===== src/rtl/instr_fetch_if.sv =====
// Memory read bus between the fetch unit and instruction memory.
// master: fetch unit (drives mem_rd/mem_addr), slave: memory (drives mem_ack/mem_rdata).
interface instr_fetch_if;
    logic       mem_rd;
    logic [7:0] mem_addr;
    logic       mem_ack;
    logic [7:0] mem_rdata;

    modport master (
        output mem_rd,
        output mem_addr,
        input  mem_ack,
        input  mem_rdata
    );

    modport slave (
        input  mem_rd,
        input  mem_addr,
        output mem_ack,
        output mem_rdata
    );
endinterface


===== src/rtl/instr_fetch.sv =====
// Instruction fetch unit: 8-bit PC, single outstanding memory read, STOP halt,
// jump handling, read timeout. Ports: clk, rst (async active-low),
// controller side (fetch_req, jump_en/jump_addr, instr/instr_valid/instr_ready,
// pc, pc_wrap, halted, mem_err) and memory bus via instr_fetch_if.master.
module instr_fetch #(
    parameter logic [7:0]  RESET_PC = 8'h00,
    parameter int unsigned TIMEOUT  = 15
) (
    input  logic                 clk,
    input  logic                 rst,
    input  logic                 fetch_req,
    input  logic                 jump_en,
    input  logic [7:0]           jump_addr,
    instr_fetch_if.master        mem,
    output logic [7:0]           instr,
    output logic                 instr_valid,
    input  logic                 instr_ready,
    output logic [7:0]           pc,
    output logic                 pc_wrap,
    output logic                 halted,
    output logic                 mem_err
);

    localparam logic [2:0] S_IDLE  = 3'd0;
    localparam logic [2:0] S_READ  = 3'd1;
    localparam logic [2:0] S_VALID = 3'd2;
    localparam logic [2:0] S_HALT  = 3'd3;
    localparam logic [2:0] S_ERR   = 3'd4;

    localparam logic [7:0] TIMEOUT_CNT = 8'(TIMEOUT);

    logic [2:0] state_q, state_d;
    logic [7:0] pc_q, pc_d;
    logic [7:0] instr_q, instr_d;
    logic [7:0] cnt_q, cnt_d;
    logic       pend_vld_q, pend_vld_d;
    logic [7:0] pend_addr_q, pend_addr_d;
    logic       pc_wrap_q, pc_wrap_d;

    logic [7:0] cnt_inc;
    logic       is_stop;

    assign cnt_inc = cnt_q + 8'd1;
    assign is_stop = (instr_q[7:5] == 3'b100);

    always_comb begin
        state_d     = state_q;
        pc_d        = pc_q;
        instr_d     = instr_q;
        cnt_d       = cnt_q;
        pend_vld_d  = pend_vld_q;
        pend_addr_d = pend_addr_q;
        pc_wrap_d   = 1'b0;

        unique case (state_q)
            S_IDLE: begin
                cnt_d      = 8'd0;
                pend_vld_d = 1'b0;
                if (jump_en) begin
                    pc_d = jump_addr;
                end else if (fetch_req) begin
                    state_d = S_READ;
                end
            end

            S_READ: begin
                if (mem.mem_ack) begin
                    cnt_d      = 8'd0;
                    pend_vld_d = 1'b0;
                    // A jump seen during the read redirects the PC and
                    // drops the returned data; a same-cycle jump wins
                    // over an older pending one.
                    if (jump_en) begin
                        pc_d    = jump_addr;
                        state_d = S_IDLE;
                    end else if (pend_vld_q) begin
                        pc_d    = pend_addr_q;
                        state_d = S_IDLE;
                    end else begin
                        instr_d   = mem.mem_rdata;
                        pc_d      = pc_q + 8'd1;
                        pc_wrap_d = (pc_q == 8'hFF);
                        state_d   = S_VALID;
                    end
                end else begin
                    cnt_d = cnt_inc;
                    if (jump_en) begin
                        pend_vld_d  = 1'b1;
                        pend_addr_d = jump_addr;
                    end
                    if (cnt_inc == TIMEOUT_CNT) begin
                        state_d = S_ERR;
                    end
                end
            end

            S_VALID: begin
                // The delivered instruction stays valid across a jump.
                if (jump_en) begin
                    pc_d = jump_addr;
                end
                if (instr_ready) begin
                    state_d = is_stop ? S_HALT : S_IDLE;
                end
            end

            S_HALT: begin
                if (jump_en) begin
                    pc_d    = jump_addr;
                    state_d = S_IDLE;
                end
            end

            S_ERR: begin
                state_d = S_ERR;
            end

            default: begin
                state_d = S_IDLE;
            end
        endcase
    end

    always_ff @(posedge clk or negedge rst) begin
        if (!rst) begin
            state_q     <= S_IDLE;
            pc_q        <= RESET_PC;
            instr_q     <= 8'h00;
            cnt_q       <= 8'd0;
            pend_vld_q  <= 1'b0;
            pend_addr_q <= 8'h00;
            pc_wrap_q   <= 1'b0;
        end else begin
            state_q     <= state_d;
            pc_q        <= pc_d;
            instr_q     <= instr_d;
            cnt_q       <= cnt_d;
            pend_vld_q  <= pend_vld_d;
            pend_addr_q <= pend_addr_d;
            pc_wrap_q   <= pc_wrap_d;
        end
    end

    // Status outputs decode straight from state so reset clears them
    // without waiting for a clock.
    assign mem.mem_rd   = (state_q == S_READ);
    assign mem.mem_addr = pc_q;
    assign instr        = instr_q;
    assign instr_valid  = (state_q == S_VALID);
    assign pc           = pc_q;
    assign pc_wrap      = pc_wrap_q;
    assign halted       = (state_q == S_HALT);
    assign mem_err      = (state_q == S_ERR);

endmodule

===== src/flat_wrapper.sv =====
// flat-port wrapper written by rule: the top's interface ports become plain ports
module instr_fetch_flat 
#(
    parameter logic [7:0]  RESET_PC = 8'h00,
    parameter int unsigned TIMEOUT  = 15
)
  (clk, rst, fetch_req, jump_en, jump_addr, instr, instr_valid, instr_ready, pc, pc_wrap, halted, mem_err, mem_mem_rd, mem_mem_addr, mem_mem_ack, mem_mem_rdata);
  instr_fetch_if mem_i ();
  input  logic clk;
  input  logic rst;
  input  logic fetch_req;
  input  logic jump_en;
  input  logic [7:0] jump_addr;
  output logic [7:0] instr;
  output logic instr_valid;
  input  logic instr_ready;
  output logic [7:0] pc;
  output logic pc_wrap;
  output logic halted;
  output logic mem_err;
  output wire logic [$bits(mem_i.mem_rd)-1:0] mem_mem_rd;
  output wire logic [$bits(mem_i.mem_addr)-1:0] mem_mem_addr;
  input wire logic [$bits(mem_i.mem_ack)-1:0] mem_mem_ack;
  input wire logic [$bits(mem_i.mem_rdata)-1:0] mem_mem_rdata;
  assign mem_mem_rd = mem_i.mem_rd;
  assign mem_mem_addr = mem_i.mem_addr;
  assign mem_i.mem_ack = mem_mem_ack;
  assign mem_i.mem_rdata = mem_mem_rdata;
  instr_fetch #(.RESET_PC(RESET_PC), .TIMEOUT(TIMEOUT)) u_core (.clk(clk), .rst(rst), .fetch_req(fetch_req), .jump_en(jump_en), .jump_addr(jump_addr), .mem(mem_i), .instr(instr), .instr_valid(instr_valid), .instr_ready(instr_ready), .pc(pc), .pc_wrap(pc_wrap), .halted(halted), .mem_err(mem_err));
endmodule

===== config.mk =====
export PLATFORM = ihp-sg13g2
export DESIGN_NAME = instr_fetch_flat
export DESIGN_NICKNAME = d
export VERILOG_FILES = /design/src/rtl/instr_fetch_if.sv /design/src/rtl/instr_fetch.sv /design/src/flat_wrapper.sv
export SDC_FILE = /design/constraint.sdc
export NUM_CORES = 1
export LEC_CHECK = 0
export ABC_CLOCK_PERIOD_IN_PS = 1000
export BUFFER_PORTS_ARGS = -buffer_cell sg13g2_buf_2
export CAP_MARGIN = 20
export CORE_UTILIZATION = 49
export DETAILED_ROUTE_END_ITERATION = 10
export PLACE_DENSITY_LB_ADDON = 0.1
export SYNTH_ARGS = -nofsm -noshare
export SYNTH_HDL_FRONTEND = slang
export SYNTH_SLANG_ARGS = --single-unit
export TNS_END_PERCENT = 50

===== constraint.sdc =====
create_clock -name clk -period 1 [get_ports clk]
set_input_delay 0.15 -clock clk [delete_from_list [all_inputs] [get_ports clk]]
set_output_delay 0.15 -clock clk [all_outputs]
set_load 0.005 [all_outputs]

Word level (Yosys, flattened, before mapping) --
Cells that the tools add are included.
Word-level totals: bits in registers 37
Cells by class: add/sub/neg operators 2, equal/unequal tests 15, mux-type cells 24, bitwise logic cells 3, reductions and logical operators 9
Operators with widths (count):
- $mux W8 | 5
- $pmux W8 S2 | 2
- $mux W3 | 7
- $add A8 B1 Y8 const B | 2
- $pmux W3 S5 | 1
- $eq A8 B4 Y1 const B | 1
- $eq A8 B8 Y1 const B | 1
- $eq A3 B2 Y1 const B | 2
- $eq A3 B3 Y1 const B | 2
- $mux W1 | 6
- $ne A2 B1 Y1 const B | 3
- $ne A2 B2 Y1 const B | 3
- $reduce_and A3 Y1 | 2
- $reduce_and A5 Y1 | 1
- $mux W2 | 2
- $reduce_and A4 Y1 | 1
- $reduce_bool A2 Y1 | 2
- $eq A3 B1 Y1 const B | 1
- $logic_not A3 Y1 | 1
- $ne A3 B1 Y1 const B | 1
- $ne A3 B2 Y1 const B | 1
- $not A1 Y1 | 3
- $reduce_or A3 Y1 | 1
- $pmux W1 S2 | 1
- $reduce_and A2 Y1 | 1

Longest topological paths before layout --
Gate-level depths: netlist (run 1).
depth in word-level cells 5, gate-level depth with buffers 7, mapped depth without buffers 5

Worst setup path after synthesis (run 1) --
No wires, ideal clock.
kind register to register, start point register u_core.state_q[1], end point register u_core.instr_q[6] (netlist: u_core.instr[6]), setup time 118 ps, data arrival time 858 ps, data required time 882 ps, slack 24 ps, cell stages (with the launch flop) 6, path buffers 1, clock period less this slack 976 ps, path through dfrbpq_1 -> nor2_2 -> nand4_1 -> or2_1 -> buf_8 -> mux2_1
Between the ends: longest elaborated chain between the ends 2
RTL lines:
- from (decl) | line instr_fetch.sv:32 | logic [2:0] state_q, state_d;
- from (signal assigned) | line instr_fetch.sv:134 | state_q <= state_d;
- $eq A3 B1 Y1 | line instr_fetch.sv:55 | unique case (state_q)
- $reduce_and A4 Y1 (no source line)
- to (signal assigned) | line instr_fetch.sv:136 | instr_q <= instr_d;
- to (decl) | line instr_fetch.sv:34 | logic [7:0] instr_q, instr_d;
No other way between the ends. A chain may end at the register's enable or synchronous reset.

Worst setup path in the final report (run 1) --
start point register u_core.state_q[1], end point register u_core.state_q[1]
Between the ends: longest elaborated chain between the ends 3
RTL lines (line):
- $eq A3 B1 Y1, or another cell as far along | instr_fetch.sv:55
- $ne A3 B1 Y1 (no source line), or another cell as far along
- $reduce_and A5 Y1 (no source line)
Parallel ways exist; a longest one is shown, timed or not.

==> results.ini, run 1 <==
[die]
initial_core_util=0.5074
die_w_um=120.5
tap_cells=0
dieArea_um2=14530
die-height_um=120.5
design.core.area_um2=7065
rows=22
ios=51

[routing]
drc=0
vias=1706
ant_nets=0
first_pass_iters=4
initialDrtViolationCount=65
wl_per_cell_um=22.73
via_per_inst=5.687
wl_um=6820

[clocking]
clkSinkCount=37
clk_path_buf_depth=2
clk_pin_slew_worst_paths_ps=40
root_buffer=buf_4
htreeDepth=3
cts_tree=built
clk_latency_ps=220
cts_buffers=9

[cells_and_area]
final_util=0.6438
post_route_cells_drive_above_1_share=0.3233
nNetsFinal=321
fillers=370
final_area_um2=4549
layout_commonest_cell=buf_2
final_cell_mix=buf_2, buf_1, dfrbpq_1
antenna_cells=0
area_growth_syn_to_layout_pct=26.87
finalNonFillerCells=300

[sta]
holdWs_ps=116.3
rsz0062_at_grt=yes
setup_violations=0
relSlewSlack=0.9056
hold_violations=0
tightest_slew_ps=236.8
slew_viol_final=0
max_freq_mhz=1006
drv_fanout=0
finalWorstSetupSlack_ps=5.998
skew_ps=7.015
fin_crit_sh=0.9940
fin_crit_ps=994.0

[worst_setup_path]
start_kind=flip-flop
critPathMaxStageDelay_ps=200
worstPathRequired_ps=1100
critPathSlowestCell=dfrbpq_2
path_class=flip-flop to flip-flop
cp_num_buf_inv=2
critPathCaptureType=flip-flop
arrival_ps=1090
cpLargestDelayFamily=simple AND/OR/NAND/NOR gates
crit_chain=nor2_2, nand3b_1, buf_2, buf_1, nor2_2, nor3_2, o21ai_1
cp_max_fo=4
timing.critical_path.mode_cell=nor2_2

[pwr]
power_density_nw_per_um2=1292
p_leak_nw=182.9
ir_worst_vdd_mv=6.440

[synth]
synth_seq_cells=37
syn-instance-count=203
synthTopCellsByArea=dfrbpq_1, mux2_1, o21ai_1
synth.largest_area_cell=dfrbpq_1
ys_warn_count=1
seq_area_frac_synth=0.5056
synth_top_area_share=0.5056
synth_nets=225
postSynthAreaPerCell_um2=17.66
syn_area_um2=3585
ys_types=32

[global_routing]
grt_max_degree=9
grt_pass1_wl_um=10630
grt_pass1_vias=1710
overflow=0
antenna_found_initial=0
grt_use_total=0.06671

[placed_design]
dp_slack_ps=-18.70
dp_hpwl_um=5129
dp.cells=275
dpl_cell_area_um2=4197
io_buffers=50
gp_congestion=0.5142

[run_status]
status=finished clean

[flow_run]
cap_violations=0

[min_path]
hold_class=input port to flip-flop

[worst paths after layout]
path,startpoint,to,slack [ps],cells past startpoint
setup / recovery,u_core.state_q[1]$_DFFE_PN0P_,u_core.state_q[1]$_DFFE_PN0P_,6,7
hold / removal,mem_mem_rdata[7],u_core.instr[7]$_DFFE_PN0P_,120,2
setup reg to reg,u_core.state_q[1]$_DFFE_PN0P_,u_core.state_q[1]$_DFFE_PN0P_,6,7
hold reg to reg,u_core.instr[4]$_DFFE_PN0P_,u_core.instr[4]$_DFFE_PN0P_,320,1
max in group asynchronous,rst,u_core.mem.mem_addr[3]$_DFFE_PN0P_,520,2
min in group asynchronous,rst,u_core.state_q[0]$_DFFE_PN0P_,170,1
[kinds of logic (layout without fill, tap and decap cells)]
logic type / count (synthesis) / in the layout / synth area share
buf+inv: 23 / 120 / 0.05516
mux: 23 / 23 / 0.1164
compound gates: 39 / 39 / 0.1052
xor+xnor: 7 / 7 / 0.02834
flops: 37 / 37 / 0.5056
simple gates: 74 / 74 / 0.1893
[final cells by class]
type	instances	area, µm²	area share
Inverter	7	39.92	0.008775
Sequential cell	37	1823	0.4009
Clock inverter	3	16.33	0.003590
Timing Repair Buffer	101	914.5	0.2010
Clock buffer	9	130.6	0.02872
Multi-Input combinational cell	143	1624	0.3570
[per-stage QoR]
| stage | total power, mW | setup TNS, ps |
|---|---|---|
| floorplan | 4.280 | 0 |
| global placement | 4.985 | 0 |
| detailed placement | 5.030 | -18.70 |
| CTS | 5.750 | 0 |
| global route | 6.256 | -693.5 |
| finish | 5.878 | 0 |
[what timing repair did]
action	CTS	global route
pin swaps	0	17
gates cloned	0	0
setup buffers	0	13
endpoints found under the setup margin	6	40
gates resized for setup	5	26
hold buffers	0	0
[per-layer routing]
layer   vias to the layer above  wire, µm  track usage
Metal1                      931         -            -
Metal2                      733      3922       0.1752
Metal3                       36      2718       0.1006
Metal4                        6       143            0
Metal5                        -        35            0
[state kept, by name, summed over array words and instances (netlist names)]
signal	cells
u_core.cnt_q	8
u_core.state_q	3
u_core.instr	8
u_core.pend_addr_q	8
u_core.mem.mem_addr	8
u_core.pend_vld_q	1
u_core.pc_wrap	1
[worst register-to-register path, stage delays in order (launching register included)]
cell and delay [ps]:
dfrbpq_2 200, nor2_2 100, nand3b_1 170, buf_2 130, buf_1 80, nor2_2 60, nor3_2 50, o21ai_1 80
[cells in the mapped netlist]
cell type / instances
dfrbpq_1: 37
mux2_1: 23
o21ai_1: 22
nand2_1: 18
buf_1: 11
a21oi_1: 10
nor2_1: 10
nand3_1: 8
inv_1: 7
nand2b_1: 6
nor3_1: 6
and2_1: 5
xnor2_1: 5
a21o_1: 4
nand4_1: 4
nand3b_1: 3
nor2b_1: 3
a22oi_1: 2
and4_1: 2
buf_2: 2
buf_8: 2
or3_1: 2
xor2_1: 2
a221oi_1: 1
and3_1: 1
buf_4: 1
nand2b_2: 1
nor2_2: 1
nor3_2: 1
nor4_1: 1
or2_1: 1
or2_2: 1
[report_power, final]
group | switching (mW) | internal (mW) | total (mW)
Combinational | 0.966 | 1.17 | 2.13
Sequential | 0.266 | 2.80 | 3.07
Clock | 0.337 | 0.338 | 0.676
No activity file was read; power rests on OpenSTA's default activity.
==> run 2: changes to the inputs <==
--- a/config.mk
+++ b/config.mk
@@ -8,7 +8,7 @@
 export ABC_CLOCK_PERIOD_IN_PS = 1000
 export BUFFER_PORTS_ARGS = -buffer_cell sg13g2_buf_2
 export CAP_MARGIN = 20
-export CORE_UTILIZATION = 49
+export CORE_UTILIZATION = 39
 export DETAILED_ROUTE_END_ITERATION = 10
 export PLACE_DENSITY_LB_ADDON = 0.1
 export SYNTH_ARGS = -nofsm -noshare
==> run 2 against run 1 <==
Net effect: design area shrank 0.80%; largest power group unchanged; hold slack better by 3.4 ps; clock power rose by 0.9%; final cell count shrank 2.7%.
==> results.ini, run 2 (synthesized netlist as in run 1, its figures left out) <==
[min_path]
min_path_cells=2  ; unchanged
whs_endpoint=u_core.instr[1]$_DFFE_PN0P_  ; was u_core.instr[7]$_DFFE_PN0P_
min-delay-start=mem_mem_rdata[1]  ; was mem_mem_rdata[7]
hold_class=input port to flip-flop  ; unchanged

[pwr]
power_density_nw_per_um2=1307  ; was 1292 nW/µm²
p_leak_nw=286.0  ; was 182.9 nW
ir_worst_vdd_mv=6.184  ; was 6.440 mV
power.internal_mw=4.330  ; was 4.309 mW
p_sw_frac=0.2660  ; was 0.2670
p_seq_frac=0.518  ; was 0.522
switchingPower_mw=1.569  ; about the same
p_clk_frac=0.116  ; was 0.115
p_comb_frac=0.366  ; was 0.363

[routing]
wl_um=7129  ; was 6820 µm
initialDrtViolationCount=79  ; was 65
vias=1671  ; was 1706
drc=0  ; unchanged
first_pass_iters=4  ; unchanged
wl_per_cell_um=24.41  ; was 22.73 µm
via_per_inst=5.723  ; was 5.687
dr_wl_metal4_um=123  ; was 143 µm
ant_nets=0  ; unchanged
wl_metal2_um=3815  ; was 3922 µm
metal3_length_um=3190  ; was 2718 µm

[run_status]
status=finished clean  ; unchanged

[global_routing]
antenna_found_initial=0  ; unchanged
overflow=0  ; unchanged
grt_pass1_wl_um=11290  ; was 10630 µm
grt_pass1_vias=1785  ; was 1710
grt_max_degree=9  ; unchanged
grt_use_total=0.05911  ; was 0.06671

[sta]
tightest_slew_ps=213.3  ; was 236.8 ps
fin_crit_sh=0.9680  ; was 0.9940
holdWs_ps=119.6  ; was 116.3 ps
finalWorstSetupSlack_ps=32.03  ; was 5.998 ps
fin_crit_ps=968.0  ; was 994.0 ps
max_freq_mhz=1033  ; was 1006 MHz
drv_fanout=0  ; unchanged
setup_violations=0  ; unchanged
hold_violations=0  ; unchanged
relSlewSlack=0.9149  ; was 0.9056
slew_viol_final=0  ; unchanged
skew_ps=4.885  ; was 7.015 ps
rsz0062_at_grt=yes  ; unchanged

[die]
dieArea_um2=17130  ; was 14530 µm²
design.core.area_um2=8666  ; was 7065 µm²
die-height_um=130.9  ; was 120.5 µm
initial_core_util=0.4137  ; was 0.5074
die_w_um=130.9  ; was 120.5 µm
ios=51  ; unchanged
tap_cells=0  ; unchanged
rows=24  ; was 22

[cells_and_area]
finalNonFillerCells=292  ; was 300
final_area_um2=4512  ; was 4549 µm²
antenna_cells=0  ; unchanged
post_route_cells_drive_above_1_share=0.3356  ; was 0.3233
layout_commonest_cell=buf_2  ; unchanged
final_cell_mix=buf_2, dfrbpq_1, mux2_1  ; was buf_2, buf_1, dfrbpq_1
area_growth_syn_to_layout_pct=25.86  ; was 26.87%
fillers=496  ; was 370
nNetsFinal=313  ; was 321

[clocking]
root_buffer=buf_4  ; unchanged
cts_tree=built  ; unchanged
cts_hold_buf=0  ; unchanged
clk_pin_slew_worst_paths_ps=40  ; about the same
clk_latency_ps=220  ; about the same
cts_buffers=9  ; unchanged
htreeDepth=3  ; unchanged
clk_path_buf_depth=2  ; unchanged
clkSinkCount=37  ; unchanged

[placed_design]
dp_hpwl_um=5476  ; was 5129 µm
dp_slack_ps=-14.43  ; was -18.70 ps
gp_congestion=0.5074  ; was 0.5142
dp.cells=277  ; was 275
io_buffers=50  ; unchanged
dpl_cell_area_um2=4249  ; was 4197 µm²

[worst_setup_path]
timing.rr.end=u_core.mem.mem_addr[7]$_DFFE_PN0P_  ; was u_core.state_q[1]$_DFFE_PN0P_
start_kind=flip-flop  ; unchanged
path_class=flip-flop to flip-flop  ; unchanged
arrival_ps=1070  ; was 1090 ps
cp_max_fo=4  ; unchanged
r2r-start=u_core.mem.mem_addr[3]$_DFFE_PN0P_  ; was u_core.state_q[1]$_DFFE_PN0P_
critPathCaptureType=flip-flop  ; unchanged
worstPathRequired_ps=1110  ; was 1100 ps
rrSetupSlack_ps=30  ; was 6 ps
r2r_cells=5  ; was 7

[flow_run]
cap_violations=0  ; unchanged

run 2: area by class of cell:
class,instances,area [µm²],area share
Sequential cell,37,1822,0.4037
Multi-Input combinational cell,143,1618,0.3587
Timing Repair Buffer,93,885.4,0.1962
Clock buffer,9,130.6,0.02895
Inverter,7,39.92,0.008846
Clock inverter,3,16.33,0.003619
run 2: how the worst max path moves through the flow:
stage,slack (ps),start,to,cells after the start
after global placement,-30,u_core.state_q[1]$_DFFE_PN0P_,u_core.cnt_q[5]$_DFFE_PN0P_,6
final,30,u_core.mem.mem_addr[3]$_DFFE_PN0P_,u_core.mem.mem_addr[7]$_DFFE_PN0P_,5
after global routing,-30,u_core.state_q[1]$_DFFE_PN0P_,u_core.state_q[1]$_DFFE_PN0P_,6
after floorplan,20,u_core.state_q[1]$_DFFE_PN0P_,u_core.instr[6]$_DFFE_PN0P_,5
after detailed placement,-10,u_core.state_q[1]$_DFFE_PN0P_,u_core.state_q[2]$_DFFE_PN0P_,6
after CTS,20,u_core.state_q[0]$_DFFE_PN0P_,instr_valid,4
run 2: timing repair:
item,CTS,global route
setup endpoints to repair,6,27
endpoints found under the hold margin,0,0
pin swaps,3,9
gates resized for setup,9,14
setup buffers,0,4
run 2: per-stage QoR:
step / TNS (ps) / power, mW / utilization
global route: -215.4 / 6.271 / 0.5207
global placement: -30.48 / 5.127 / 0.4904
detailed placement: -14.43 / 5.134 / 0.4904
floorplan: 0 / 4.280 / -
finish: 0 / 5.900 / 0.5207
CTS: 0 / 5.892 / 0.5121
run 2: critical path, cell delays in order (launching register included):
cell,delay [ps]
dfrbpq_1,190
and4_2,220
nand4_1,160
xnor2_1,140
o21ai_1,90
o21ai_1,60
run 2: power by group through the flow:
stage	logic [mW]	registers (mW)	clock network, mW
floorplan	1.20	3.08	0
global placement	2.06	3.06	0
detailed placement	2.06	3.07	0
CTS	2.13	3.06	0.703
global route	2.40	3.11	0.766
finish	2.16	3.06	0.682
run 2: per-layer routing:
layer,track usage,up-vias,share of wire
Metal5,0,-,0
Metal1,-,904,-
Metal4,0.002464,0,0.017
Metal3,0.09521,24,0.45
Metal2,0.1454,743,0.54
==> run 3: changes to the inputs <==
--- a/config.mk
+++ b/config.mk
@@ -5,11 +5,13 @@
 export SDC_FILE = /design/constraint.sdc
 export NUM_CORES = 1
 export LEC_CHECK = 0
-export ABC_CLOCK_PERIOD_IN_PS = 1000
+export ABC_CLOCK_PERIOD_IN_PS = 1300
 export BUFFER_PORTS_ARGS = -buffer_cell sg13g2_buf_2
 export CAP_MARGIN = 20
 export CORE_UTILIZATION = 39
 export DETAILED_ROUTE_END_ITERATION = 10
+export HOLD_SLACK_MARGIN = 0.05
+export MAX_ROUTING_LAYER = Metal4
 export PLACE_DENSITY_LB_ADDON = 0.1
 export SYNTH_ARGS = -nofsm -noshare
 export SYNTH_HDL_FRONTEND = slang
==> constraint.sdc (replaced) <==
create_clock -name clk -period 1.3 [get_ports clk]
set_input_delay 0.195 -clock clk [delete_from_list [all_inputs] [get_ports clk]]
set_output_delay 0.195 -clock clk [all_outputs]
set_load 0.005 [all_outputs]
==> run 3 against run 2 <==
Net effect: design area is 7.6% lower; total power shrank 27%; clock skew increased by 1.3 ps; first-iteration DRC count is 35% higher; clock power fell by 22%; die area did not move; critical endpoint is now instr_valid; highest routed layer unchanged.
==> results.ini, run 3 (synthesized netlist as in run 1, its figures left out) <==
[run_status]
status=finished clean  ; unchanged

[placed_design]
io_buffers=50  ; unchanged
gp_congestion=0.6302  ; was 0.5074
dp_hpwl_um=5301  ; was 5476 µm

[die]
design.core.area_um2=8666  ; unchanged
tap_cells=0  ; unchanged
die-height_um=130.9  ; unchanged
initial_core_util=0.4137  ; unchanged
rows=24  ; unchanged
dieArea_um2=17130  ; unchanged
die_w_um=130.9  ; unchanged
ios=51  ; unchanged

[routing]
via_per_inst=5.914  ; was 5.723
first_pass_iters=4  ; unchanged
initialDrtViolationCount=107  ; was 79
wl_um=6747  ; was 7129 µm
drc=0  ; unchanged
wl_per_cell_um=25.18  ; was 24.41 µm
metal3_length_um=3095  ; was 3190 µm
ant_nets=0  ; unchanged
wl_metal2_um=3533  ; was 3815 µm
dr_wl_metal4_um=118  ; was 123 µm
vias=1585  ; was 1671

[sta]
rsz0062_at_grt=no  ; was yes
slew_viol_final=0  ; unchanged
drv_fanout=0  ; unchanged
skew_ps=6.140  ; was 4.885 ps
tightest_slew_ps=271.2  ; was 213.3 ps
fin_crit_ps=1119
max_freq_mhz=893.8
setup_tns_ps=0  ; unchanged
hold_violations=0  ; unchanged
relSlewSlack=0.8918  ; was 0.9149
holdWs_ps=166.9  ; was 119.6 ps
fin_crit_sh=0.8607
setup_violations=0  ; unchanged

[worst_setup_path]
worstPathRequired_ps=1110  ; about the same
path_class=flip-flop to primary output  ; was flip-flop to flip-flop
arrival_ps=920  ; was 1070 ps
cp_max_fo=6  ; was 4
rrSetupSlack_ps=190  ; was 30 ps
critPathCaptureType=primary output  ; was flip-flop
start_kind=flip-flop  ; unchanged

[cells_and_area]
final_util=0.4814  ; was 0.5207
antenna_cells=0  ; unchanged
layout_commonest_cell=buf_2  ; unchanged
final_cell_mix=buf_2, dfrbpq_1, mux2_1  ; unchanged
post_route_cells_drive_above_1_share=0.2388  ; was 0.3356
nNetsFinal=289  ; was 313
area_growth_syn_to_layout_pct=16.35  ; was 25.86%

[global_routing]
grt_pass1_vias=1765  ; was 1785
grt_use_total=0.08042  ; was 0.05911
antenna_found_initial=0  ; unchanged
grt_max_degree=9  ; unchanged
overflow=0  ; unchanged
grt_pass1_wl_um=10950  ; was 11290 µm

[pwr]
p_leak_nw=300.1  ; was 286.0 nW
power_density_nw_per_um2=1027  ; was 1307 nW/µm²
ir_worst_vdd_mv=5.041  ; was 6.184 mV

[clocking]
clkSinkCount=37  ; unchanged
clk_pin_slew_worst_paths_ps=40  ; about the same
postCtsSetupBuffers=0  ; unchanged
cts_hold_buf=0  ; unchanged
clk_latency_ps=220  ; about the same
cts_resized=0  ; was 9
cts_tree=built  ; unchanged
root_buffer=buf_4  ; unchanged
htreeDepth=3  ; unchanged
cts_buffers=9  ; unchanged
clk_path_buf_depth=2  ; unchanged

[min_path]
hold_class=input port to flip-flop  ; unchanged

[flow_run]
cap_violations=0  ; unchanged

-- run 3: stage by stage --
step | power (mW) | instances | setup slack (ps) | cell area [µm²]
after CTS | 4.332 | 268 | 179.8 | 4171
after detailed placement | 3.799 | 256 | 198.5 | 4024
after global placement | 3.795 | 256 | 210.7 | 4024
after floorplan | 3.292 | 203 | 323.8 | 3585
after global routing | 4.570 | 268 | 40.84 | 4171
final | 4.284 | 268 | 181.1 | 4171
-- run 3: area by class of cell --
cell class | instances | area [µm²]
clock buffer | 9 | 130.6
clock inverter | 3 | 16.33
fill | 519 | 4494
inverter | 7 | 38.10
multi-input combinational | 143 | 1575
sequential | 37 | 1813
timing repair buffer | 69 | 598.8
-- run 3: critical path, stage by stage, from the launching register on --
cell and delay, ps:
dfrbpq_1 230, buf_1 140, nor2_1 130, and2_1 130, buf_2 80
-- run 3: final timing paths --
path	end	cells after the start	from
max	instr_valid	4	u_core.state_q[0]$_DFFE_PN0P_
min	u_core.instr[6]$_DFFE_PN0P_	2	mem_mem_rdata[6]
max reg2reg	u_core.instr[3]$_DFFE_PN0P_	5	u_core.state_q[2]$_DFFE_PN0P_
min reg2reg	u_core.instr[4]$_DFFE_PN0P_	1	u_core.instr[4]$_DFFE_PN0P_
max in group asynchronous	u_core.mem.mem_addr[1]$_DFFE_PN0P_	2	rst
min in group asynchronous	u_core.pend_addr_q[0]$_DFFE_PN0P_	1	rst
-- run 3: power by group --
group	internal (mW)	switching [mW]	total, mW
registers	2.15	0.238	2.39
clock network	0.261	0.268	0.529
logic	0.725	0.644	1.37
total	3.13	1.15	4.28
-- run 3: routing by layer --
layer	vias to the layer above	track usage	part of all wire
Metal3	21	0.09235	0.46
Metal5	-	-	0
Metal4	0	0.001095	0.017
Metal2	705	0.1437	0.52
Metal1	859	-	-
